File: src/rtl/ibex_csr_rmw_ctrl.sv
// Read-modify-write access controller for one ibex_csr shadowed register.
// Optional lock-bit write protection is enabled by defining IBEX_CSR_RMW_LOCK_EN.
module ibex_csr_rmw_ctrl #(
    parameter int unsigned Width   = 32,
    parameter int unsigned LockBit = 31
) (
    input  logic             clk_i,
    input  logic             rst_i,
    input  logic             req_valid_i,
    output logic             req_ready_o,
    input  logic [1:0]       req_op_i,
    input  logic [Width-1:0] req_wdata_i,
    output logic             rsp_valid_o,
    input  logic             rsp_ready_i,
    output logic [Width-1:0] rsp_rdata_o,
    output logic             rsp_error_o,
    input  logic [Width-1:0] csr_rd_data_i,
    input  logic             csr_rd_error_i,
    output logic             csr_wr_en_o,
    output logic [Width-1:0] csr_wr_data_o
);

    localparam logic [1:0] OpRead  = 2'b00;
    localparam logic [1:0] OpWrite = 2'b01;
    localparam logic [1:0] OpSet   = 2'b10;
    localparam logic [1:0] OpClear = 2'b11;

    typedef enum logic [1:0] {
        IDLE   = 2'd0,
        SAMPLE = 2'd1,
        WRITE  = 2'd2,
        RESP   = 2'd3
    } state_e;

    state_e           state_q, state_d;
    logic [1:0]       op_q, op_d;
    logic [Width-1:0] wdata_q, wdata_d;
    logic [Width-1:0] old_q, old_d;
    logic             err_q, err_d;
    logic             req_ready_q, req_ready_d;
    logic             rsp_valid_q, rsp_valid_d;
    logic             wr_en_q, wr_en_d;
    logic [Width-1:0] wr_data_q, wr_data_d;

    logic [Width-1:0] new_s;
    logic             wants_write_s;
    logic             lock_err_s;

    // New register value and write decision, evaluated against the live CSR read.
    always_comb begin
        new_s = csr_rd_data_i;
        case (op_q)
            OpWrite: new_s = wdata_q;
            OpSet:   new_s = csr_rd_data_i | wdata_q;
            OpClear: new_s = csr_rd_data_i & ~wdata_q;
            default: new_s = csr_rd_data_i;
        endcase
        // Zero-mask set/clear is the CSRRS/CSRRC x0 idiom: a pure read.
        wants_write_s = (op_q != OpRead) && !csr_rd_error_i &&
                        !(op_q[1] && (wdata_q == {Width{1'b0}}));
`ifdef IBEX_CSR_RMW_LOCK_EN
        lock_err_s = wants_write_s && csr_rd_data_i[LockBit];
`else
        lock_err_s = 1'b0;
`endif
    end

    // Next-state logic; every output is registered from the next state.
    always_comb begin
        state_d = state_q;
        op_d    = op_q;
        wdata_d = wdata_q;
        old_d   = old_q;
        err_d   = err_q;
        case (state_q)
            IDLE: begin
                if (req_valid_i && req_ready_q) begin
                    op_d    = req_op_i;
                    wdata_d = req_wdata_i;
                    state_d = SAMPLE;
                end else begin
                    state_d = IDLE;
                end
            end
            SAMPLE: begin
                old_d = csr_rd_data_i;
                err_d = csr_rd_error_i | lock_err_s;
                if (wants_write_s && !lock_err_s) begin
                    state_d = WRITE;
                end else begin
                    state_d = RESP;
                end
            end
            WRITE: state_d = RESP;
            RESP: begin
                if (rsp_ready_i) begin
                    state_d = IDLE;
                end else begin
                    state_d = RESP;
                end
            end
            default: state_d = IDLE;
        endcase
        req_ready_d = (state_d == IDLE);
        rsp_valid_d = (state_d == RESP);
        wr_en_d     = (state_d == WRITE);
        wr_data_d   = wr_en_d ? new_s : {Width{1'b0}};
    end

    // State and output registers.
    always_ff @(posedge clk_i or posedge rst_i) begin
        if (rst_i) begin
            state_q     <= IDLE;
            op_q        <= 2'b00;
            wdata_q     <= {Width{1'b0}};
            old_q       <= {Width{1'b0}};
            err_q       <= 1'b0;
            req_ready_q <= 1'b1;
            rsp_valid_q <= 1'b0;
            wr_en_q     <= 1'b0;
            wr_data_q   <= {Width{1'b0}};
        end else begin
            state_q     <= state_d;
            op_q        <= op_d;
            wdata_q     <= wdata_d;
            old_q       <= old_d;
            err_q       <= err_d;
            req_ready_q <= req_ready_d;
            rsp_valid_q <= rsp_valid_d;
            wr_en_q     <= wr_en_d;
            wr_data_q   <= wr_data_d;
        end
    end

    assign req_ready_o   = req_ready_q;
    assign rsp_valid_o   = rsp_valid_q;
    assign rsp_rdata_o   = old_q;
    assign rsp_error_o   = err_q;
    assign csr_wr_en_o   = wr_en_q;
    assign csr_wr_data_o = wr_data_q;

endmodule

File: config.mk
export PLATFORM = ihp-sg13g2
export DESIGN_NAME = ibex_csr_rmw_ctrl
export DESIGN_NICKNAME = d
export VERILOG_FILES = /design/src/rtl/ibex_csr_rmw_ctrl.sv
export SDC_FILE = /design/constraint.sdc
export NUM_CORES = 1
export LEC_CHECK = 0
export BUFFER_PORTS_ARGS = -buffer_cell sg13g2_buf_2
export CAP_MARGIN = 30
export CORE_AREA = 22 22 166 169
export DETAILED_ROUTE_END_ITERATION = 8
export DIE_AREA = 0 0 188 191
export GPL_TIMING_DRIVEN = 0
export PLACE_DENSITY = 0.66
export SETUP_SLACK_MARGIN = 0.2
export SLEW_MARGIN = 10
export SYNTH_ARGS = -nofsm -noshare
export SYNTH_HDL_FRONTEND = slang
export SYNTH_SLANG_ARGS = --single-unit
File: constraint.sdc
create_clock -name clk_i -period 2.3 [get_ports clk_i]
set_clock_uncertainty 0.2 [all_clocks]
set_input_delay 0.23 -clock clk_i [delete_from_list [all_inputs] [get_ports clk_i]]
set_output_delay 0.23 -clock clk_i [all_outputs]
set_load 0.05 [all_outputs]
Word level (Yosys, flattened, before mapping)
Index checks and enable logic that the tools add are counted.
{"block": "totals", "reg_bits": 104, "inputBits": 71, "output_inout_bits": 68, "elab_cells": 37}
{"block": "op_classes", "n_eq_ne": 8, "n_mux": 6, "n_bitwise": 3, "n_reduce_logical": 11}
{"op": "$pmux W32 S3", "count": 1}
{"op": "$and A32 B32 Y32", "count": 1}
{"op": "$logic_not A32 Y1", "count": 1}
{"op": "$mux W32", "count": 1}
{"op": "$not A32 Y32", "count": 1}
{"op": "$or A32 B32 Y32", "count": 1}
{"op": "$eq A2 B2 Y1 const B", "count": 6}
{"op": "$pmux W2 S4", "count": 1}
{"op": "$eq A2 B1 Y1 const B", "count": 2}
{"op": "$logic_and A1 B1 Y1", "count": 4}
{"op": "$logic_not A2 Y1", "count": 2}
{"op": "$logic_not A1 Y1", "count": 2}
{"op": "$mux W1", "count": 2}
{"op": "$mux W2", "count": 1}
{"op": "$reduce_and A2 Y1", "count": 1}
{"op": "$reduce_bool A2 Y1", "count": 1}

Depth between registers and ports, before layout
Gate-level depths: netlist (run 1).
{"block": "depth", "word_depth": 8, "ltp_mapped": 7, "ltp_nobuf": 4}

Worst setup path after synthesis (run 1)
OpenSTA, ideal clock, no wires.
{"block": "synth_path", "kind": "reg2reg", "startpoint": "register wdata_q[4]", "endpoint": "register wr_data_q[22], in the netlist csr_wr_data_o[22]", "setup_ps": 124, "arrival_time_ps": 935, "required_ps": 1976, "setup_slack_ps": 1041, "stages_incl_launch_ff": 6, "n_path_buf": 1, "period_less_slack_ps": 1259, "path_cell_list": "dfrbpq_1 -> nor4_2 -> nand4_1 -> nor3_2 -> buf_8 -> nor3_2"}
{"block": "synth_between", "elab_chain_len": 8}
{"item": "start, declared", "line_no": "37", "text": "logic [Width-1:0] wdata_q, wdata_d;"}
{"item": "start signal, assigned", "line_no": "115", "text": "wdata_q <= {Width{1'b0}};"}
{"item": "start signal, assigned", "line_no": "125", "text": "wdata_q <= wdata_d;"}
{"item": "$logic_not A32 Y1", "line_no": "60", "text": "!(op_q[1] && (wdata_q == {Width{1'b0}}));"}
{"item": "$logic_and A1 B1 Y1", "line_no": "60"}
{"item": "$logic_not A1 Y1", "line_no": "60"}
{"item": "$logic_and A1 B1 Y1", "line_no": "59", "text": "wants_write_s = (op_q != OpRead) && !csr_rd_error_i &&"}
{"item": "$mux W1", "line_no": "88", "text": "if (wants_write_s && !lock_err_s) begin"}
{"item": "$pmux W2 S4", "line_no": "75", "text": "case (state_q)"}
{"item": "$eq A2 B2 Y1", "line_no": "106", "text": "wr_en_d = (state_d == WRITE);"}
{"item": "$mux W32", "line_no": "107", "text": "wr_data_d = wr_en_d ? new_s : {Width{1'b0}};"}
{"item": "via wr_data_d[22]", "line_no": "43", "text": "logic [Width-1:0] wr_data_q, wr_data_d;"}
{"item": "end signal, assigned", "line_no": "121", "text": "wr_data_q <= {Width{1'b0}};"}
{"item": "end signal, assigned", "line_no": "131", "text": "wr_data_q <= wr_data_d;"}
{"item": "end, declared", "line_no": "43"}
The timed path passes the listed nets, and every way through them passes these cells.
A chain may end at the register's enable or synchronous reset.

Worst setup path after layout (run 1)
{"block": "layout_path", "startpoint": "register wdata_q[16]", "endpoint": "register wr_data_q[29], in the netlist csr_wr_data_o[29]"}
The elaborated chain is that of the path after synthesis.

==> report_table.html, run 1 <==
<table>
<tr><th>Metric</th><th>Value</th></tr>
<tr><th colspan="2">Status</th></tr>
<tr><td>Run status</td><td>finished, violations left</td></tr>
<tr><td>Failing checks</td><td>fanout limit</td></tr>
<tr><th colspan="2">Worst setup path</th></tr>
<tr><td>Endpoint required time on the critical path</td><td>2260 ps</td></tr>
<tr><td>Cell family contributing the most delay on the critical path</td><td>simple AND/OR/NAND/NOR gates</td></tr>
<tr><td>Maximum fanout count along the critical path</td><td>8</td></tr>
<tr><td>Crit path largest cell delay</td><td>320 ps</td></tr>
<tr><td>Cell Chain, Critical Path</td><td>nor4_1 &gt; nand3_1 &gt; nor3_2 &gt; buf_8 &gt; buf_1 &gt; nor3_2</td></tr>
<tr><td>Cell at the slowest stage of the critical path</td><td>sg13g2_nor3_2</td></tr>
<tr><td>Worst Setup Path Type</td><td>reg2reg</td></tr>
<tr><td>Data arrival time of the critical path</td><td>1760 ps</td></tr>
<tr><td>CP most frequent cell</td><td>sg13g2_nor3_2</td></tr>
<tr><td>Startpoint class of the critical path</td><td>flip-flop</td></tr>
<tr><td>Type of destination of the critical path</td><td>flip-flop</td></tr>
<tr><td>Count of buffering cells on the critical path with inverters included</td><td>2</td></tr>
<tr><th colspan="2">Route</th></tr>
<tr><td>Pre-antenna DRT Iters</td><td>4</td></tr>
<tr><td>WL/cell</td><td>33.9 um</td></tr>
<tr><td>ANT nets after route</td><td>0</td></tr>
<tr><td>Wire length after detailed routing</td><td>20400 um</td></tr>
<tr><td>Number of DRC violations after detailed routing</td><td>0</td></tr>
<tr><td>Via density</td><td>5.96</td></tr>
<tr><td>Violation count after the first detailed-routing iteration</td><td>196</td></tr>
<tr><td>Vias</td><td>3581</td></tr>
<tr><th colspan="2">GRT</th></tr>
<tr><td>Maximum number of pins on one net before global-route repair</td><td>17</td></tr>
<tr><td>Leftover overflow at the end of global routing</td><td>0</td></tr>
<tr><td>First-pass GRT wire length</td><td>30100 um</td></tr>
<tr><td>Antenna violations before repair</td><td>0</td></tr>
<tr><td>Number of global-route vias before repair</td><td>3894</td></tr>
<tr><td>Total GRT Usage</td><td>7.70%</td></tr>
<tr><th colspan="2">Yosys</th></tr>
<tr><td>Number of warnings reported in the yosys synthesis log</td><td>1</td></tr>
<tr><td>FF+latch count, synth</td><td>104</td></tr>
<tr><td>Combined area of all synthesized cells</td><td>8080 sq um</td></tr>
<tr><td>Sequential area share after synthesis</td><td>63.1%</td></tr>
<tr><td>Yosys cell types</td><td>25</td></tr>
<tr><td>Synthesized net count</td><td>401</td></tr>
<tr><td>Synthesized instance count</td><td>330</td></tr>
<tr><td>Mean Syn Cell Area</td><td>24.5 sq um</td></tr>
<tr><th colspan="2">Final layout</th></tr>
<tr><td>Final #Nets</td><td>666</td></tr>
<tr><td>Highest-count cells in the layout ignoring fill and taps</td><td>146 x sg13g2_buf_2, 104 x sg13g2_dfrbpq_1, 67 x sg13g2_dlygate4sd3_1</td></tr>
<tr><td>Count of inserted antenna diode cells</td><td>0</td></tr>
<tr><td>Most common cell after layout, fill and taps aside</td><td>sg13g2_buf_2</td></tr>
<tr><td>Number of filler cells placed in the layout</td><td>1049</td></tr>
<tr><td>Fraction of layout cells with a size suffix above 1</td><td>33.6%</td></tr>
<tr><td>Relative area change from synthesis to final layout</td><td>42.5%</td></tr>
<tr><td>Share of the core filled with cells in the final layout</td><td>55.9%</td></tr>
<tr><th colspan="2">STA</th></tr>
<tr><td>Worst rel slew slack</td><td>87.3%</td></tr>
<tr><td>Worst slack on hold paths</td><td>74.8 ps</td></tr>
<tr><td>Transition time of the tightest slew-check pin</td><td>319 ps</td></tr>
<tr><td>Share of the clock period used by the worst path</td><td>78.2%</td></tr>
<tr><td>Count of endpoints failing hold in the final timing report</td><td>0</td></tr>
<tr><td>Total setup violations reported at the end of the flow</td><td>0</td></tr>
<tr><td>PnR worst setup slack</td><td>502 ps</td></tr>
<tr><td>Max-fanout violation count</td><td>1</td></tr>
<tr><td>Total negative setup slack</td><td>0 ps</td></tr>
<tr><td>FMAX</td><td>556 MHz</td></tr>
<tr><td>Setup repair after global routing missed its margin</td><td>no</td></tr>
<tr><td>Count of pins over their slew limit</td><td>0</td></tr>
<tr><td>Fin crit period</td><td>1800 ps</td></tr>
<tr><th colspan="2">Clock tree</th></tr>
<tr><td>Number of CTS-inserted buffers</td><td>17</td></tr>
<tr><td>Buffer depth of the longest clock path</td><td>2</td></tr>
<tr><td>Maximum level of the CTS H-tree</td><td>4</td></tr>
<tr><td>Number of cells upsized or downsized after cts</td><td>0</td></tr>
<tr><td>Post-CTS setup buffer count</td><td>0</td></tr>
<tr><td>Clock Pin Slew Worst Setup and Hold Paths</td><td>30 ps</td></tr>
<tr><td>Cell chosen for the clock root</td><td>sg13g2_buf_8</td></tr>
<tr><td>Clock insertion delay at the later pin of the skew report</td><td>300 ps</td></tr>
<tr><td># clock sinks</td><td>104</td></tr>
<tr><td>Post-CTS Hold Buffers</td><td>67</td></tr>
<tr><td>TritonCTS clock tree</td><td>built</td></tr>
<tr><th colspan="2">Placed design</th></tr>
<tr><td>Pre-CTS worst setup slack</td><td>454 ps</td></tr>
<tr><td>HPWL after detailed placement</td><td>15600 um</td></tr>
<tr><td>Final weighted congestion in routability-driven placement</td><td>0.547</td></tr>
<tr><td>Count of input and output buffers</td><td>138</td></tr>
<tr><th colspan="2">Run</th></tr>
<tr><td>Max-cap viol count</td><td>0</td></tr>
<tr><th colspan="2">Floorplan</th></tr>
<tr><td>Height of the chip</td><td>191 um</td></tr>
<tr><td>Initial Utilization</td><td>39.2%</td></tr>
<tr><td>Core box area</td><td>20600 sq um</td></tr>
<tr><td>IO Count</td><td>139</td></tr>
<tr><td>Die Outline Area</td><td>35900 sq um</td></tr>
<tr><td>Taps Inserted</td><td>0</td></tr>
<tr><td>DIE WIDTH</td><td>188 um</td></tr>
<tr><td>Floorplan row count</td><td>38</td></tr>
<tr><th colspan="2">Min path</th></tr>
<tr><td>Hold WC Path Type</td><td>in2reg</td></tr>
<tr><th colspan="2">Power and ir drop</th></tr>
<tr><td>Power density relative to cell area</td><td>669 nW/um^2</td></tr>
<tr><td>Worst vdd ir</td><td>26700 uV</td></tr>
<tr><td>Leakage power</td><td>0.673 uW</td></tr>
</table>
## metal layers
layer   GRT usage [%]  wire length (um)  up-vias  share of wire (%)
Metal1              -                 -     1842                  -
Metal2           20.2             11200     1679                 55
Metal3           11.7              8760       60                 43
Metal4              0               409        0                2.0
Metal5              0                 0        -                  0
## synth_stat cells
master / instances / area share [%]
sg13g2_mux2_1: 65 / 15
sg13g2_nand2b_1: 3 / 0.34
sg13g2_buf_2: 8 / 0.90
sg13g2_nor2b_1: 1 / 0.11
sg13g2_nor2_2: 1 / 0.13
sg13g2_nor3_1: 3 / 0.34
sg13g2_nand2_1: 5 / 0.45
sg13g2_or4_1: 1 / 0.18
sg13g2_nand3_1: 2 / 0.22
sg13g2_inv_1: 6 / 0.40
sg13g2_dfrbpq_1: 104 / 63
sg13g2_nand3b_1: 2 / 0.31
sg13g2_o21ai_1: 34 / 3.8
sg13g2_nand4_1: 1 / 0.13
sg13g2_nor2_1: 3 / 0.27
sg13g2_and2_1: 1 / 0.11
sg13g2_a21o_1: 1 / 0.16
sg13g2_buf_8: 3 / 0.88
sg13g2_a22oi_1: 31 / 4.2
sg13g2_xor2_1: 1 / 0.18
sg13g2_buf_1: 14 / 1.3
sg13g2_xnor2_1: 1 / 0.18
sg13g2_nor3_2: 30 / 6.1
sg13g2_nor4_2: 4 / 1.1
sg13g2_nor4_1: 5 / 0.67
## metrics by stage
step / cell area [sq um] / cells / total power, uW
after floorplan: 8080 / 330 / 5280
after global placement: 9340 / 468 / 5930
after detailed placement: 9630 / 509 / 6070
after CTS: 11500 / 601 / 7750
after global routing: 11500 / 601 / 8030
final: 11500 / 601 / 7700
## state kept, by name, summed over array words and instances (netlist names)
signal         count
csr_wr_data_o     32
rsp_rdata_o       32
wdata_q           32
op_q               2
state_q            2
csr_wr_en_o        1
req_ready_o        1
rsp_error_o        1
rsp_valid_o        1
## report_power, final
| group | internal (uW) | switching, uW | total [uW] |
|---|---|---|---|
| clock | 1050 | 532 | 1580 |
| combinational | 945 | 1460 | 2410 |
| sequential | 3390 | 325 | 3710 |
## worst min-delay path, delay by kind of cell
family	cells	cell delay [ps]
simple gates	3	130
compound gates	1	110
buf+inv	1	60
## worst paths after layout
check                                start  depth (start not counted)           endpoint  slack, ps
max                            wdata_q[16]                          6  csr_wr_data_o[29]        500
min                            rsp_ready_i                          5        rsp_valid_o         70
max reg2reg                    wdata_q[16]                          6  csr_wr_data_o[29]        500
min reg2reg                rsp_rdata_o[31]                          2    rsp_rdata_o[31]         80
max in group asynchronous            rst_i                          6  csr_wr_data_o[29]       1050
min in group asynchronous            rst_i                          4        wdata_q[19]        270
## logic make-up after synthesis
logic type | after synthesis | synth area share [%]
compound gates | 66 | 8.14
mux | 65 | 14.6
flops | 104 | 63.1
simple gates | 62 | 10.4
buf+inv | 31 | 3.44
xor+xnor | 2 | 0.359
## final cells by class
type	instances	area, sq um	share of cell area [%]
inverters	6	34.5	0.299
clock buffers	17	749	6.50
clock inverters	8	43.5	0.378
flip-flops and latches	104	5090	44.2
multi-input cells	195	2710	23.5
plain buffers	25	245	2.13
repair buffers	246	2640	22.9
Note: power is estimated with default switching activity, not from simulation.
==> run 2, diff against run 1 <==
ABC_AREA = 1   (was unset)
CORE_AREA = 22 22 169 172   (was 22 22 166 169)
DIE_AREA = 0 0 191 194   (was 0 0 188 191)
PLACE_DENSITY = unset   (was 0.66)
clock period = 1.85 ns   (was 2.3 ns; I/O delays follow)
==> run 2 against run 1 <==
  * The run still ends with fanout limit unresolved
  * Combinational power grew 54%
  * Worst hold slack improved by 27 ps
  * Synthesized area increased by 4.3%
  * Critical path type unchanged
  * Highest routed layer unchanged
  * Maximum frequency increased by 17%
  * Global-route usage is 0.44 points higher
  * Power is 32% higher
  * Non-clock buffer count rose by 12
  * Sequential cell count unchanged
  * Via count up 17%
  * Critical path depth grew 4
==> report_table.html, run 2 <==
<table>
<tr><th>Metric</th><th>Value</th></tr>
<tr><th colspan="2">Status</th></tr>
<tr><td>Run status</td><td>finished, violations left</td></tr>
<tr><td>Failing checks</td><td>fanout limit</td></tr>
<tr><th colspan="2">Route</th></tr>
<tr><td>Vias</td><td>4200</td></tr>
<tr><td>Wire length on Metal3</td><td>9690 um</td></tr>
<tr><td>Top layer used by detailed routing</td><td>Metal4</td></tr>
<tr><td>Violation count after the first detailed-routing iteration</td><td>225</td></tr>
<tr><td>WL/cell</td><td>27.9 um</td></tr>
<tr><td>Wire length after detailed routing</td><td>21700 um</td></tr>
<tr><td>Number of DRC violations after detailed routing</td><td>0</td></tr>
<tr><td>Pre-antenna DRT Iters</td><td>4</td></tr>
<tr><td>Routed Metal4 length</td><td>396 um</td></tr>
<tr><td>Metal2 wire length</td><td>11700 um</td></tr>
<tr><td>Via density</td><td>5.38</td></tr>
<tr><td>ANT nets after route</td><td>0</td></tr>
<tr><th colspan="2">Final layout</th></tr>
<tr><td>Relative area change from synthesis to final layout</td><td>41.7%</td></tr>
<tr><td>Number of standard cells in the layout, taps in and fillers out</td><td>780</td></tr>
<tr><td>Share of the core filled with cells in the final layout</td><td>55.2%</td></tr>
<tr><td>Count of inserted antenna diode cells</td><td>0</td></tr>
<tr><td>Final #Nets</td><td>845</td></tr>
<tr><td>Most common cell after layout, fill and taps aside</td><td>sg13g2_buf_2</td></tr>
<tr><td>Highest-count cells in the layout ignoring fill and taps</td><td>144 x sg13g2_buf_2, 104 x sg13g2_dfrbpq_1, 93 x sg13g2_a21oi_1</td></tr>
<tr><td>Fraction of layout cells with a size suffix above 1</td><td>25.9%</td></tr>
<tr><th colspan="2">Power and ir drop</th></tr>
<tr><td>Part of the power in registers</td><td>44.0%</td></tr>
<tr><td>Total power</td><td>10200 uW</td></tr>
<tr><td>P_int</td><td>6980 uW</td></tr>
<tr><td>Combinational Power Share</td><td>36.4%</td></tr>
<tr><td>Leakage power</td><td>0.702 uW</td></tr>
<tr><td>Net switching power</td><td>3210 uW</td></tr>
<tr><td>Power density relative to cell area</td><td>853 nW/um^2</td></tr>
<tr><td>Worst vdd ir</td><td>5760 uV</td></tr>
<tr><td>Power share of the clock group</td><td>19.5%</td></tr>
<tr><td>Net switching share of the total power</td><td>31.5%</td></tr>
<tr><th colspan="2">Worst setup path</th></tr>
<tr><td>Startpoint class of the critical path</td><td>flip-flop</td></tr>
<tr><td>Worst Setup Path Type</td><td>reg2reg</td></tr>
<tr><td>Worst reg2reg endpoint</td><td>csr_wr_data_o[29]</td></tr>
<tr><td>Data arrival time of the critical path</td><td>1510 ps</td></tr>
<tr><td>Minimum setup slack among reg-to-reg paths</td><td>310 ps</td></tr>
<tr><td>Endpoint required time on the critical path</td><td>1820 ps</td></tr>
<tr><td>Launch instance of the worst register-to-register path</td><td>state_q[0]</td></tr>
<tr><td>Maximum fanout count along the critical path</td><td>8</td></tr>
<tr><td>Type of destination of the critical path</td><td>flip-flop</td></tr>
<tr><td>Worst reg-to-reg path cell count</td><td>10</td></tr>
<tr><th colspan="2">Min path</th></tr>
<tr><td>WHS Endpoint</td><td>rsp_rdata_o[0]</td></tr>
<tr><td>Worst Hold Launch</td><td>rsp_rdata_o[0]</td></tr>
<tr><td>Min-Delay Path Depth</td><td>2</td></tr>
<tr><td>Hold WC Path Type</td><td>reg2reg</td></tr>
<tr><th colspan="2">Floorplan</th></tr>
<tr><td>IO Count</td><td>139</td></tr>
<tr><td>Die Outline Area</td><td>37100 sq um</td></tr>
<tr><td>Floorplan row count</td><td>39</td></tr>
<tr><td>Core box area</td><td>21700 sq um</td></tr>
<tr><td>Height of the chip</td><td>194 um</td></tr>
<tr><td>DIE WIDTH</td><td>191 um</td></tr>
<tr><td>Taps Inserted</td><td>0</td></tr>
<tr><td>Initial Utilization</td><td>38.9%</td></tr>
<tr><th colspan="2">Yosys</th></tr>
<tr><td>Yosys cell types</td><td>21</td></tr>
<tr><td>FF+latch count, synth</td><td>104</td></tr>
<tr><td>Mean Syn Cell Area</td><td>16.8 sq um</td></tr>
<tr><td>List of most frequent post-synthesis cells</td><td>104 x sg13g2_dfrbpq_1, 93 x sg13g2_a21oi_1, 79 x sg13g2_nor2_1</td></tr>
<tr><td>Mux contribution to synthesized area</td><td>1.08%</td></tr>
<tr><td>Area fraction in and, or, nand and nor cells after synthesis</td><td>16.7%</td></tr>
<tr><td>Cell taking the most area after synthesis</td><td>sg13g2_dfrbpq_1</td></tr>
<tr><td>Synthesized instance count</td><td>501</td></tr>
<tr><td>Number of warnings reported in the yosys synthesis log</td><td>1</td></tr>
<tr><td>Combined area of all synthesized cells</td><td>8430 sq um</td></tr>
<tr><td>Most used flip-flop cell after synthesis</td><td>sg13g2_dfrbpq_1</td></tr>
<tr><td>Parity-gate share of the synthesized area counting xor and xnor cells</td><td>0.172%</td></tr>
<tr><td>Yosys top cell area share</td><td>60.4%</td></tr>
<tr><td>Cell types with the largest area share after synthesis</td><td>sg13g2_dfrbpq_1 60%, sg13g2_a21oi_1 10%, sg13g2_nor2_1 6.8%</td></tr>
<tr><td>Synthesized net count</td><td>572</td></tr>
<tr><td>Library cell with the highest instance count after synthesis</td><td>sg13g2_dfrbpq_1</td></tr>
<tr><td>Sequential area share after synthesis</td><td>60.4%</td></tr>
<tr><td>Largest family of logic cells by synthesized area</td><td>simple AND/OR/NAND/NOR gates</td></tr>
<tr><td>Compound-gate portion of the synthesized area</td><td>13.6%</td></tr>
<tr><th colspan="2">Placed design</th></tr>
<tr><td>Number of cells in the design after placement</td><td>684</td></tr>
<tr><td>HPWL after detailed placement</td><td>17000 um</td></tr>
<tr><td>Pre-CTS worst setup slack</td><td>94.0 ps</td></tr>
<tr><td>Final weighted congestion in routability-driven placement</td><td>0.558</td></tr>
<tr><td>Count of input and output buffers</td><td>138</td></tr>
<tr><th colspan="2">STA</th></tr>
<tr><td>Transition time of the tightest slew-check pin</td><td>242 ps</td></tr>
<tr><td>Share of the clock period used by the worst path</td><td>83.1%</td></tr>
<tr><td>Count of pins over their slew limit</td><td>0</td></tr>
<tr><td>FMAX</td><td>651 MHz</td></tr>
<tr><td>PnR worst setup slack</td><td>313 ps</td></tr>
<tr><td>Total setup violations reported at the end of the flow</td><td>0</td></tr>
<tr><td>Count of endpoints failing hold in the final timing report</td><td>0</td></tr>
<tr><td>Max-fanout violation count</td><td>1</td></tr>
<tr><td>Total negative setup slack</td><td>0 ps</td></tr>
<tr><td>Fin crit period</td><td>1540 ps</td></tr>
<tr><td>Worst rel slew slack</td><td>90.3%</td></tr>
<tr><td>Setup repair after global routing missed its margin</td><td>no</td></tr>
<tr><th colspan="2">GRT</th></tr>
<tr><td>Maximum number of pins on one net before global-route repair</td><td>17</td></tr>
<tr><td>Number of global-route vias before repair</td><td>4548</td></tr>
<tr><td>Leftover overflow at the end of global routing</td><td>0</td></tr>
<tr><td>Antenna violations before repair</td><td>0</td></tr>
<tr><td>First-pass GRT wire length</td><td>33200 um</td></tr>
<tr><td>Total GRT Usage</td><td>8.14%</td></tr>
<tr><th colspan="2">Clock tree</th></tr>
<tr><td># clock sinks</td><td>104</td></tr>
<tr><td>Maximum level of the CTS H-tree</td><td>4</td></tr>
<tr><td>Cell chosen for the clock root</td><td>sg13g2_buf_8</td></tr>
<tr><td>Number of CTS-inserted buffers</td><td>17</td></tr>
<tr><td>Buffer depth of the longest clock path</td><td>2</td></tr>
<tr><td>Clock Pin Slew Worst Setup and Hold Paths</td><td>30 ps</td></tr>
<tr><td>TritonCTS clock tree</td><td>built</td></tr>
<tr><td>Clock insertion delay at the later pin of the skew report</td><td>300 ps</td></tr>
<tr><th colspan="2">Run</th></tr>
<tr><td>Max-cap viol count</td><td>0</td></tr>
</table>
==> run 2: changes by cell type after synthesis, moves of 31 or more <==
cell            before  now
sg13g2_inv_1         6   68
sg13g2_a21oi_1       0   93
sg13g2_nand2_1       5   45
sg13g2_a22oi_1      31    0
sg13g2_mux2_1       65    5
sg13g2_nor2_1        3   79
==> run 2: worst max-delay path, cell delays in order (launching register included) <==
cell,delay [ps]
sg13g2_dfrbpq_1,200
sg13g2_nor2b_2,120
sg13g2_buf_8,80
sg13g2_buf_2,140
sg13g2_nor2_2,80
sg13g2_inv_2,40
sg13g2_nand4_1,110
sg13g2_buf_4,130
sg13g2_buf_8,90
sg13g2_buf_2,150
sg13g2_nor2b_2,70
==> run 2: layout make-up <==
class / count / area, sq um
Clock buffer: 17 / 749
Clock inverter: 8 / 43.5
Multi-Input combinational cell: 299 / 2660
Buffer: 29 / 303
Timing Repair Buffer: 254 / 2730
Sequential cell: 104 / 5090
Fill cell: 1180 / 9700
Inverter: 69 / 379
==> run 2: cell families (layout without fill, tap and decap cells) <==
| kind of cell | after synthesis | after routing |
|---|---|---|
| flops | 104 | 104 |
| buf+inv | 98 | 377 |
| xor+xnor | 1 | 1 |
| mux | 5 | 5 |
| compound gates | 126 | 126 |
| simple gates | 167 | 167 |
==> run 2: power by group through the flow <==
stage / clock [uW] / combinational (uW) / sequential (uW)
2_1_floorplan: 0 / 1680 / 5290
6_report: 1990 / 3710 / 4490
3_3_place_gp: 0 / 3400 / 4490
4_1_cts: 2020 / 3740 / 4480
3_5_place_dp: 0 / 3610 / 4500
5_1_grt: 2110 / 4040 / 4550
==> run 2: layer usage <==
layer	vias to the layer above	global-route usage, %
Metal5	-	0
Metal4	0	0
Metal1	2214	-
Metal2	1906	20.6
Metal3	80	12.9
==> run 2: how the worst max path moves through the flow <==
stage | depth (start not counted) | end | from | slack (ps)
floorplan | 1 | csr_wr_data_o[0] | rst_i | 350
global placement | 2 | csr_wr_data_o[4] | rst_i | -100
detailed placement | 10 | csr_wr_data_o[18] | state_q[0] | 90
CTS | 12 | csr_wr_data_o[21] | op_q[1] | 240
global route | 12 | csr_wr_data_o[23] | op_q[1] | 200
finish | 10 | csr_wr_data_o[29] | state_q[0] | 310
==> run 2: per-stage QoR <==
stage,area (sq um),hold WS [ps]
final,12000,102
after global routing,12000,119
after CTS,11900,106
after detailed placement,10000,95.1
after global placement,9690,92.5
after floorplan,8430,91.5
==> run 2: what timing repair did <==
| item | CTS | global route |
|---|---|---|
| endpoints found under the setup margin | 25 | 28 |
| hold buffers | 68 | 0 |
| endpoints found under the hold margin | 91 | 0 |
| setup buffers | 3 | 0 |
| resized for setup | 4 | 2 |
==> run 3, diff against run 2 <==
clock period = 1.6 ns   (was 1.85 ns; I/O delays follow)
==> run 3 against run 2 <==
  * The flow still finishes with violations (fanout limit)
  * Largest cell class unchanged
  * Sequential cell count unchanged
  * Sequential power grew 16%
  * Sequential share of layout area down 1.3 points
==> report_table.html, run 3 (synthesis gave the netlist of run 2 again) <==
<table>
<tr><th>Metric</th><th>Value</th></tr>
<tr><th colspan="2">Status</th></tr>
<tr><td>Run status</td><td>finished, violations left</td></tr>
<tr><td>Failing checks</td><td>fanout limit</td></tr>
<tr><th colspan="2">Worst setup path</th></tr>
<tr><td>Cell family contributing the most delay on the critical path</td><td>buffers and inverters</td></tr>
<tr><td>Maximum fanout count along the critical path</td><td>8</td></tr>
<tr><td>Endpoint required time on the critical path</td><td>1570 ps</td></tr>
<tr><td>Cell at the slowest stage of the critical path</td><td>sg13g2_dlygate4sd3_1</td></tr>
<tr><td>Type of destination of the critical path</td><td>flip-flop</td></tr>
<tr><td>Count of buffering cells on the critical path with inverters included</td><td>6</td></tr>
<tr><td>Crit path largest cell delay</td><td>370 ps</td></tr>
<tr><td>Startpoint class of the critical path</td><td>input pin</td></tr>
<tr><td>Data arrival time of the critical path</td><td>1310 ps</td></tr>
<tr><td>Cell Chain, Critical Path</td><td>dlygate4sd3_1 &gt; buf_2 &gt; a21oi_1 &gt; nor2_2 &gt; inv_2 &gt; nand4_1 &gt; buf_4 &gt; buf_8 &gt; buf_16 &gt; nor2b_2</td></tr>
<tr><td>Worst Setup Path Type</td><td>in2reg</td></tr>
<tr><th colspan="2">STA</th></tr>
<tr><td>Max-fanout violation count</td><td>1</td></tr>
<tr><td>Count of endpoints failing hold in the final timing report</td><td>0</td></tr>
<tr><td>Transition time of the tightest slew-check pin</td><td>248 ps</td></tr>
<tr><td>Total setup violations reported at the end of the flow</td><td>0</td></tr>
<tr><td>Setup repair after global routing missed its margin</td><td>yes</td></tr>
<tr><td>Fin crit period</td><td>1340 ps</td></tr>
<tr><td>Count of pins over their slew limit</td><td>0</td></tr>
<tr><td>Share of the clock period used by the worst path</td><td>83.6%</td></tr>
<tr><td>FMAX</td><td>748 MHz</td></tr>
<tr><td>PnR worst setup slack</td><td>262 ps</td></tr>
<tr><td>Worst rel slew slack</td><td>90.1%</td></tr>
<tr><th colspan="2">GRT</th></tr>
<tr><td>Number of global-route vias before repair</td><td>4498</td></tr>
<tr><td>Antenna violations before repair</td><td>0</td></tr>
<tr><td>Total GRT Usage</td><td>7.98%</td></tr>
<tr><td>Leftover overflow at the end of global routing</td><td>0</td></tr>
<tr><td>First-pass GRT wire length</td><td>32700 um</td></tr>
<tr><td>Maximum number of pins on one net before global-route repair</td><td>17</td></tr>
<tr><th colspan="2">Clock tree</th></tr>
<tr><td>Number of CTS-inserted buffers</td><td>17</td></tr>
<tr><td>Clock insertion delay at the later pin of the skew report</td><td>290 ps</td></tr>
<tr><td>Clock Pin Slew Worst Setup and Hold Paths</td><td>30 ps</td></tr>
<tr><td># clock sinks</td><td>104</td></tr>
<tr><td>Buffer depth of the longest clock path</td><td>2</td></tr>
<tr><td>Cell chosen for the clock root</td><td>sg13g2_buf_8</td></tr>
<tr><td>Maximum level of the CTS H-tree</td><td>4</td></tr>
<tr><td>TritonCTS clock tree</td><td>built</td></tr>
<tr><th colspan="2">Floorplan</th></tr>
<tr><td>Taps Inserted</td><td>0</td></tr>
<tr><td>Initial Utilization</td><td>38.9%</td></tr>
<tr><td>Core box area</td><td>21700 sq um</td></tr>
<tr><td>DIE WIDTH</td><td>191 um</td></tr>
<tr><td>Floorplan row count</td><td>39</td></tr>
<tr><td>Die Outline Area</td><td>37100 sq um</td></tr>
<tr><td>IO Count</td><td>139</td></tr>
<tr><td>Height of the chip</td><td>194 um</td></tr>
<tr><th colspan="2">Route</th></tr>
<tr><td>Violation count after the first detailed-routing iteration</td><td>235</td></tr>
<tr><td>Wire length after detailed routing</td><td>21800 um</td></tr>
<tr><td>WL/cell</td><td>27.6 um</td></tr>
<tr><td>Vias</td><td>4237</td></tr>
<tr><td>Pre-antenna DRT Iters</td><td>4</td></tr>
<tr><td>Metal2 wire length</td><td>11600 um</td></tr>
<tr><td>Wire length on Metal3</td><td>9750 um</td></tr>
<tr><td>Top layer used by detailed routing</td><td>Metal5</td></tr>
<tr><td>Number of DRC violations after detailed routing</td><td>0</td></tr>
<tr><td>Routed Metal4 length</td><td>386 um</td></tr>
<tr><td>Via density</td><td>5.36</td></tr>
<tr><td>ANT nets after route</td><td>0</td></tr>
<tr><th colspan="2">Final layout</th></tr>
<tr><td>Total non-filler cell area in the finished layout</td><td>12300 sq um</td></tr>
<tr><td>Highest-count cells in the layout ignoring fill and taps</td><td>151 x sg13g2_buf_2, 102 x sg13g2_dfrbpq_1, 93 x sg13g2_a21oi_1</td></tr>
<tr><td>Number of filler cells placed in the layout</td><td>1147</td></tr>
<tr><td>Most common cell after layout, fill and taps aside</td><td>sg13g2_buf_2</td></tr>
<tr><td>Relative area change from synthesis to final layout</td><td>46.1%</td></tr>
<tr><td>Final #Nets</td><td>856</td></tr>
<tr><td>Fraction of layout cells with a size suffix above 1</td><td>29.2%</td></tr>
<tr><td>Count of inserted antenna diode cells</td><td>0</td></tr>
<tr><th colspan="2">Power and ir drop</th></tr>
<tr><td>Worst vdd ir</td><td>25200 uV</td></tr>
<tr><td>Power density relative to cell area</td><td>978 nW/um^2</td></tr>
<tr><td>Leakage power</td><td>0.689 uW</td></tr>
<tr><th colspan="2">Placed design</th></tr>
<tr><td>HPWL after detailed placement</td><td>17000 um</td></tr>
<tr><td>Count of input and output buffers</td><td>138</td></tr>
<tr><td>Final weighted congestion in routability-driven placement</td><td>0.558</td></tr>
<tr><td>Pre-CTS worst setup slack</td><td>-128 ps</td></tr>
<tr><td>Post-DP Area</td><td>10000 sq um</td></tr>
<tr><th colspan="2">Run</th></tr>
<tr><td>Max-cap viol count</td><td>0</td></tr>
<tr><th colspan="2">Min path</th></tr>
<tr><td>Hold WC Path Type</td><td>reg2reg</td></tr>
</table>
run 3: path summary, 6_finish.rpt:
kind / slack (ps) / depth (start not counted) / end / start
max in group asynchronous: 290 / 6 / wdata_q[25] / rst_i
hold / removal: 100 / 2 / rsp_rdata_o[1] / rsp_rdata_o[1]
min in group asynchronous: 270 / 4 / csr_wr_data_o[17] / rst_i
setup / recovery: 260 / 10 / csr_wr_data_o[23] / rsp_ready_i
hold reg to reg: 100 / 2 / rsp_rdata_o[1] / rsp_rdata_o[1]
setup reg to reg: 270 / 7 / csr_wr_data_o[24] / op_q[1]
run 3: final cells by class:
cell class / count / area, sq um / area share [%]
Multi-Input combinational cell: 299 / 2700 / 21.9
Clock buffer: 17 / 749 / 6.08
Inverter: 69 / 385 / 3.12
Timing Repair Buffer: 265 / 3020 / 24.5
Buffer: 29 / 330 / 2.68
Clock inverter: 8 / 43.5 / 0.353
Sequential cell: 104 / 5100 / 41.4
run 3: through the flow:
stage | hold slack (ps) | utilization [%] | std cells | TNS (ps) | total power (uW)
global route | 120 | 56.9 | 791 | 0 | 12600
floorplan | 72.6 | - | 501 | 0 | 8060
global placement | 92.5 | 44.7 | 639 | 0 | 9120
detailed placement | 94.2 | 46.3 | 684 | -3310 | 9370
CTS | 103 | 55.5 | 779 | 0 | 11900
finish | 98.8 | 56.9 | 791 | 0 | 12000
run 3: repair_timing:
item	CTS	global route
cloned	0	0
pin swaps	1	6
hold endpoints to repair	100	0
setup buffers	2	12
hold buffers	68	0
setup endpoints to repair	59	51
gates resized for setup	21	30
run 3: worst min-delay path: cells and delay by family (launching register included):
kind,cells,cell delay [ps]
DFF,1,170
and+or+nand+nor,1,60
AOI/OAI and AO/OA,1,30
run 3: power by group:
| group | switching (uW) | internal (uW) | total [uW] |
|---|---|---|---|
| sequential | 325 | 4870 | 5200 |
| clock | 771 | 1510 | 2280 |
| combinational | 2640 | 1930 | 4570 |
| total | 3730 | 8310 | 12000 |
run 3: layer usage:
metal | track usage, % | vias up
Metal5 | 0 | -
Metal2 | 19.9 | 1932
Metal3 | 12.9 | 64
Metal4 | 0 | 2
Metal1 | - | 2239
